**src/rtl/rpn_evaluator_if.sv**
```systemverilog
// Token and result handshake bundle for the RPN evaluator.
// Upstream tokens use a four-phase stb/ack pair; results use stb/ack toward downstream.
interface rpn_evaluator_if #(
  parameter int WIDTH = 32
);
  logic             input_stb;
  logic [WIDTH-1:0] input_data;
  logic             is_input_operator;
  logic             input_ack;
  logic             result_stb;
  logic [WIDTH-1:0] result_data;
  logic             result_error;
  logic             result_ack;

  // Token source / result sink side (testbench or upstream logic).
  modport master (
    output input_stb, input_data, is_input_operator, result_ack,
    input  input_ack, result_stb, result_data, result_error
  );

  // Evaluator side.
  modport slave (
    input  input_stb, input_data, is_input_operator, result_ack,
    output input_ack, result_stb, result_data, result_error
  );
endinterface

```
**src/rtl/rpn_evaluator.sv**
```systemverilog
// Reverse-Polish expression evaluator with an internal operand stack.
// One token is handled per four-phase handshake; '=' emits the single remaining
// stack value, or flags an error if the expression was malformed.
module rpn_evaluator #(
  parameter int WIDTH = 32,
  parameter int DEPTH = 16
) (
  input logic          CLK,
  input logic          RST,
  rpn_evaluator_if.slave bus
);

  localparam int SP_W  = $clog2(DEPTH + 1);
  localparam int IDX_W = (DEPTH > 1) ? $clog2(DEPTH) : 1;

  localparam logic [2:0] OP_MUL = 3'b001;
  localparam logic [2:0] OP_ADD = 3'b010;
  localparam logic [2:0] OP_SUB = 3'b011;
  localparam logic [2:0] OP_EQ  = 3'b100;

  typedef enum logic [1:0] {IDLE, EXEC, RESULT, ACK} state_t;

  state_t                  state_q, state_d;
  logic [SP_W-1:0]         sp_q, sp_d;
  logic                    err_q, err_d;
  logic signed [WIDTH-1:0] tok_data_q, tok_data_d;
  logic                    tok_op_q, tok_op_d;
  logic                    input_ack_q, input_ack_d;
  logic                    result_stb_q, result_stb_d;
  logic signed [WIDTH-1:0] result_data_q, result_data_d;
  logic                    result_error_q, result_error_d;

  logic signed [WIDTH-1:0] stack_q [DEPTH];

  logic                    wr_en;
  logic [IDX_W-1:0]        wr_idx;
  logic signed [WIDTH-1:0] wr_data;

  logic [IDX_W-1:0]        top_idx, next_idx;
  logic signed [WIDTH-1:0] top_b, next_a;

  // Two's-complement wrap-around arithmetic; the product keeps only its low WIDTH bits.
  function automatic logic signed [WIDTH-1:0] alu(input logic [2:0] op,
                                                  input logic signed [WIDTH-1:0] a,
                                                  input logic signed [WIDTH-1:0] b);
    logic signed [WIDTH-1:0] r;
    case (op)
      OP_MUL:  r = a * b;
      OP_ADD:  r = a + b;
      default: r = a - b;
    endcase
    return r;
  endfunction

  assign top_idx  = IDX_W'(sp_q - SP_W'(1));
  assign next_idx = IDX_W'(sp_q - SP_W'(2));
  assign top_b    = stack_q[top_idx];
  assign next_a   = stack_q[next_idx];

  assign bus.input_ack    = input_ack_q;
  assign bus.result_stb   = result_stb_q;
  assign bus.result_data  = result_data_q;
  assign bus.result_error = result_error_q;

  // Control state and handshake registers; reset aborts any token or pending result.
  always_ff @(posedge CLK) begin
    if (RST) begin
      state_q        <= IDLE;
      sp_q           <= '0;
      err_q          <= 1'b0;
      input_ack_q    <= 1'b0;
      result_stb_q   <= 1'b0;
      result_data_q  <= '0;
      result_error_q <= 1'b0;
    end else begin
      state_q        <= state_d;
      sp_q           <= sp_d;
      err_q          <= err_d;
      input_ack_q    <= input_ack_d;
      result_stb_q   <= result_stb_d;
      result_data_q  <= result_data_d;
      result_error_q <= result_error_d;
    end
  end

  // Captured token and operand stack are pure data, qualified by state and sp.
  always_ff @(posedge CLK) begin
    tok_data_q <= tok_data_d;
    tok_op_q   <= tok_op_d;
    if (wr_en) stack_q[wr_idx] <= wr_data;
  end

  // Next-state logic: capture, execute one token, present result, then finish the token handshake.
  always_comb begin
    state_d        = state_q;
    sp_d           = sp_q;
    err_d          = err_q;
    tok_data_d     = tok_data_q;
    tok_op_d       = tok_op_q;
    input_ack_d    = input_ack_q;
    result_stb_d   = result_stb_q;
    result_data_d  = result_data_q;
    result_error_d = result_error_q;
    wr_en          = 1'b0;
    wr_idx         = IDX_W'(sp_q);
    wr_data        = tok_data_q;

    case (state_q)
      IDLE: begin
        if (bus.input_stb) begin
          tok_data_d = bus.input_data;
          tok_op_d   = bus.is_input_operator;
          state_d    = EXEC;
        end
      end

      EXEC: begin
        state_d = ACK;
        if (!tok_op_q) begin
          // Once the expression is known bad, numbers are swallowed without touching the stack.
          if (!err_q) begin
            if (sp_q < SP_W'(DEPTH)) begin
              wr_en  = 1'b1;
              wr_idx = IDX_W'(sp_q);
              sp_d   = sp_q + SP_W'(1);
            end else begin
              err_d = 1'b1;
            end
          end
        end else begin
          case (tok_data_q[2:0])
            OP_MUL, OP_ADD, OP_SUB: begin
              if (!err_q) begin
                if (sp_q >= SP_W'(2)) begin
                  wr_en   = 1'b1;
                  wr_idx  = next_idx;
                  wr_data = alu(tok_data_q[2:0], next_a, top_b);
                  sp_d    = sp_q - SP_W'(1);
                end else begin
                  err_d = 1'b1;
                end
              end
            end
            OP_EQ: begin
              state_d = RESULT;
              if (sp_q == SP_W'(1) && !err_q) begin
                result_data_d  = top_b;
                result_error_d = 1'b0;
              end else begin
                result_data_d  = '0;
                result_error_d = 1'b1;
              end
            end
            default: err_d = 1'b1;
          endcase
        end
      end

      RESULT: begin
        // Raise stb one edge after entry; only an ack seen while stb is up retires the result.
        if (!result_stb_q) begin
          result_stb_d = 1'b1;
        end else if (bus.result_ack) begin
          result_stb_d = 1'b0;
          sp_d         = '0;
          err_d        = 1'b0;
          state_d      = ACK;
        end
      end

      ACK: begin
        if (bus.input_stb) begin
          input_ack_d = 1'b1;
        end else begin
          input_ack_d = 1'b0;
          state_d     = IDLE;
        end
      end

      default: state_d = IDLE;
    endcase
  end

endmodule

```
**src/flat_wrapper.sv**
```systemverilog
// flat-port wrapper written by rule: the top's interface ports become plain ports
module rpn_evaluator_flat 
#(
  parameter int WIDTH = 32,
  parameter int DEPTH = 16
)
  (CLK, RST, bus_input_stb, bus_input_data, bus_is_input_operator, bus_result_ack, bus_input_ack, bus_result_stb, bus_result_data, bus_result_error);
  rpn_evaluator_if #(.WIDTH(WIDTH)) bus_i ();
  input logic CLK;
  input logic RST;
  input wire logic [$bits(bus_i.input_stb)-1:0] bus_input_stb;
  input wire logic [$bits(bus_i.input_data)-1:0] bus_input_data;
  input wire logic [$bits(bus_i.is_input_operator)-1:0] bus_is_input_operator;
  input wire logic [$bits(bus_i.result_ack)-1:0] bus_result_ack;
  output wire logic [$bits(bus_i.input_ack)-1:0] bus_input_ack;
  output wire logic [$bits(bus_i.result_stb)-1:0] bus_result_stb;
  output wire logic [$bits(bus_i.result_data)-1:0] bus_result_data;
  output wire logic [$bits(bus_i.result_error)-1:0] bus_result_error;
  assign bus_i.input_stb = bus_input_stb;
  assign bus_i.input_data = bus_input_data;
  assign bus_i.is_input_operator = bus_is_input_operator;
  assign bus_i.result_ack = bus_result_ack;
  assign bus_input_ack = bus_i.input_ack;
  assign bus_result_stb = bus_i.result_stb;
  assign bus_result_data = bus_i.result_data;
  assign bus_result_error = bus_i.result_error;
  rpn_evaluator #(.WIDTH(WIDTH), .DEPTH(DEPTH)) u_core (.CLK(CLK), .RST(RST), .bus(bus_i));
endmodule
```
**config.mk**
```make
export PLATFORM = asap7
export DESIGN_NAME = rpn_evaluator_flat
export DESIGN_NICKNAME = d
export VERILOG_FILES = /design/src/rtl/rpn_evaluator_if.sv /design/src/rtl/rpn_evaluator.sv /design/src/flat_wrapper.sv
export SDC_FILE = /design/constraint.sdc
export NUM_CORES = 2
export LEC_CHECK = 0
export BUFFER_PORTS_ARGS = -buffer_cell BUFx3_ASAP7_75t_R
export CAP_MARGIN = 20
export CORE_ASPECT_RATIO = 1.2
export CORE_UTILIZATION = 56
export CORNER = TC
export DETAILED_ROUTE_END_ITERATION = 16
export PLACE_DENSITY = 0.76
export SYNTH_ARGS = -nofsm -noshare
export SYNTH_HDL_FRONTEND = slang
export SYNTH_SLANG_ARGS = --single-unit
```
**constraint.sdc**
```tcl
# times in ps, capacitances in fF
create_clock -name CLK -period 2200 [get_ports CLK]
set_input_delay 660 -clock CLK [delete_from_list [all_inputs] [get_ports CLK]]
set_output_delay 660 -clock CLK [all_outputs]
set_load 0.5 [all_outputs]
```
==> impl_results.md <==
* Worst Setup SP: u_core.sp_q[0]$_SDFFE_PP0P_
* Area of the mapped netlist at 790.0 um^2
* Largest net degree at the start of global routing at 160
* CTS resizes at 0
* Total CTS buffers at 35
* Fmax at 513.2 MHz
* Failing checks: max-slew violations
* 1st-pass router iterations at 5
* Initial Utilization at 56.23%
* Final setup fails at 0
* Cell mode on critical path: FAx1
* Yosys warnings at 1
* M3 wire len at 11370 um
* Post-Route Setup TNS at 0 ps
* Core area at 1405 um^2
* CTS tree: built
* Yosys top cell area share at 21.70%
* Status: finished, violations left
* Top Family by Delay on Critical Path: adder cells
* N_diodes at 0
* Area growth syn-to-layout at 0.2270%
* Share of layout cells above drive strength 1 at 34.68%
* Cells taking the most area after synthesis: DFFHQNx1 (22%), FAx1 (10%), NAND2x1 (7.7%)
* Critical setup path kind: reg2reg
* Worst-case clock buffer depth at 3
* FF-to-FF Start: u_core.sp_q[0]$_SDFFE_PP0P_
* Synth unique cells at 47
* Biggest area consumer among synthesized cells: DFFHQNx1
* Boundary pin count at 72
* CP max stage delay at 158 ps
* Least-Margin Pin Slew at 326.1 ps
* Max cap viols at 0
* Insertion delay to the later sink of the worst-skew pair at 105 ps
* Clock sinks at 588
* M4 routed WL at 3297 um
* Clk slew on worst S/H paths at 17 ps
* DRC errors left at 0
* Site Rows at 152
* Tcrit/Tclk final at 88.57%
* Syn nets at 7333
* Vias at 60620
* PortBufs at 71
* Crit path DAT at 2037 ps
* Design area at 791.8 um^2
* CP max FO at 87
* Final Hold Vio Count at 0
* Yosys reg bits at 588
* Max layer used: M7
* First-pass GRT wire length at 31950 um
* Final nets at 6995
* Crit path buf inv count at 9
* Vias in the first global route at 53554
* Top FF cell, synth: DFFHQNx1
* Clock Tree Root: BUFx8
* Hold-fix buffers, CTS at 0
* Die Wd at 36.29 um
* Routed Antenna Nets at 0
* Placed cell area at 775.6 um^2
* HPWL after DPL at 15440 um
* Fin crit period at 1948 ps
* RSZ-0062 raised after global routing: no
* Crit. End Element: flip-flop
* Post-Syn Instances at 6898
* Asr flop ratio synth at 0%
* GRT Total Usage at 16.66%
* Hold Crit Class: reg2reg
* Filler instances at 7275
* Sequential area share after synthesis at 21.70%
* Post-CTS Setup Bufs at 0
* Layout Skew at 13.24 ps
* Crit-path slowest cell: FAx1
* Mean post-synth cell area at 0.1145 um^2
* Nature of the critical path startpoint: flip-flop
* GRT overflow at 0
* Hold_sp: u_core.stack_q[3][19]$_DFFE_PP_
* Die area at 1565 um^2
* Count of pins over their slew limit at 32
* Vias per Instance at 8.701
* Routed WL at 22280 um
* Fin Hold WS at 58.97 ps
* Initial DRC Count at 1638
* Die Ht at 43.14 um
* Critical Path RT at 2289 ps
* Placer Congestion at 0.6393
* Slew headroom at -1.908%
* M2 Routed Length at 6421 um
* # H-tree levels at 2
* Post-DR wirelength/cell at 3.199 um
==> per-stage QoR <==
step / cells / setup WS [ps] / util, %
3_3_place_gp: 6902 / 359.3 / 55.20
4_1_cts: 6965 / 325.2 / 56.29
6_report: 6967 / 251.5 / 56.35
2_1_floorplan: 6898 / 465.8 / -
5_1_grt: 6967 / 236.6 / 56.35
3_5_place_dp: 6902 / 339.1 / 55.20
==> flip-flops by register name, summed over array words and instances (netlist names), 2 cells and up <==
signal,cells
u_core.sp_q,5
u_core.tok_data_q,32
u_core.stack_q,512
u_core.bus.result_data,32
u_core.state_q,2
==> synthesized netlist by cell type, drive strengths merged (9+ instances only) <==
master  number
NAND2      698
AOI22       36
AND3       154
NAND3       10
OAI21       23
OA22        14
OR2        107
AO221       34
DFFHQN     588
AO32        28
AOI21       56
AOI211      40
BUF        551
XNOR2      264
AO21       562
OR5         20
OAI22       14
AND5        12
AO22        24
OA21       446
AOI221       9
OA211      429
OA31         9
MAJ         43
AND4        42
FA         398
AO211       20
OR4         40
AND2       597
OR3        178
INV       1022
XOR2        83
NOR3        16
NOR2       310
==> logic make-up after synthesis <==
logic type	share of synthesized area, %
flip-flops	21.70
XOR/XNOR	7.056
buffers and inverters	10.95
AND/OR/NAND/NOR	24.72
AO/OA/AOI/OAI	24.58
adder cells (fa/ha/maj)	11.00
==> final timing paths <==
| path | to | cells past startpoint | slack [ps] |
|---|---|---|---|
| worst max register to register | u_core.stack_q[3][30]$_DFFE_PP_ | 38 | 252 |
| worst min register to register | u_core.stack_q[3][19]$_DFFE_PP_ | 1 | 59 |
| worst max-delay path | u_core.stack_q[3][30]$_DFFE_PP_ | 38 | 252 |
| worst min-delay path | u_core.stack_q[3][19]$_DFFE_PP_ | 1 | 59 |
==> layout make-up <==
type / count / area (um^2) / area share (%)
clock buffers: 50 / 12.93 / 1.633
clock inverters: 13 / 2.406 / 0.3038
inverters: 1022 / 44.82 / 5.661
multi-input cells: 4737 / 532.0 / 67.19
flip-flops and latches: 588 / 171.5 / 21.66
well taps: 381 / 11.11 / 1.403
repair buffers: 176 / 16.97 / 2.143
==> per-layer routing <==
| layer | vias to the layer above | GRT usage [%] |
|---|---|---|
| M7 | - | 0.5610 |
| M4 | 678 | 4.211 |
| M2 | 33610 | 34.75 |
| M1 | 20878 | - |
| M6 | 22 | 0.1105 |
| M3 | 5401 | 36.47 |
| M5 | 31 | 4.922 |
==> cell usage in the layout, fill, tap and decap left out, types with 163 or more instances in the layout <==
master	Yosys	final
AND2x2	597	597
AO21x1	561	561
FAx1	398	398
OR3x1	178	178
XNOR2x2	258	258
NOR2x1	310	310
BUFx3	51	163
OA211x2	429	429
INVx1	1020	1018
OA21x2	446	446
NAND2x1	698	698
DFFHQNx1	588	586
Power is left out: the tool's default activity adds up to more than one toggle a clock period on the data nets, which glitch-free logic cannot reach.
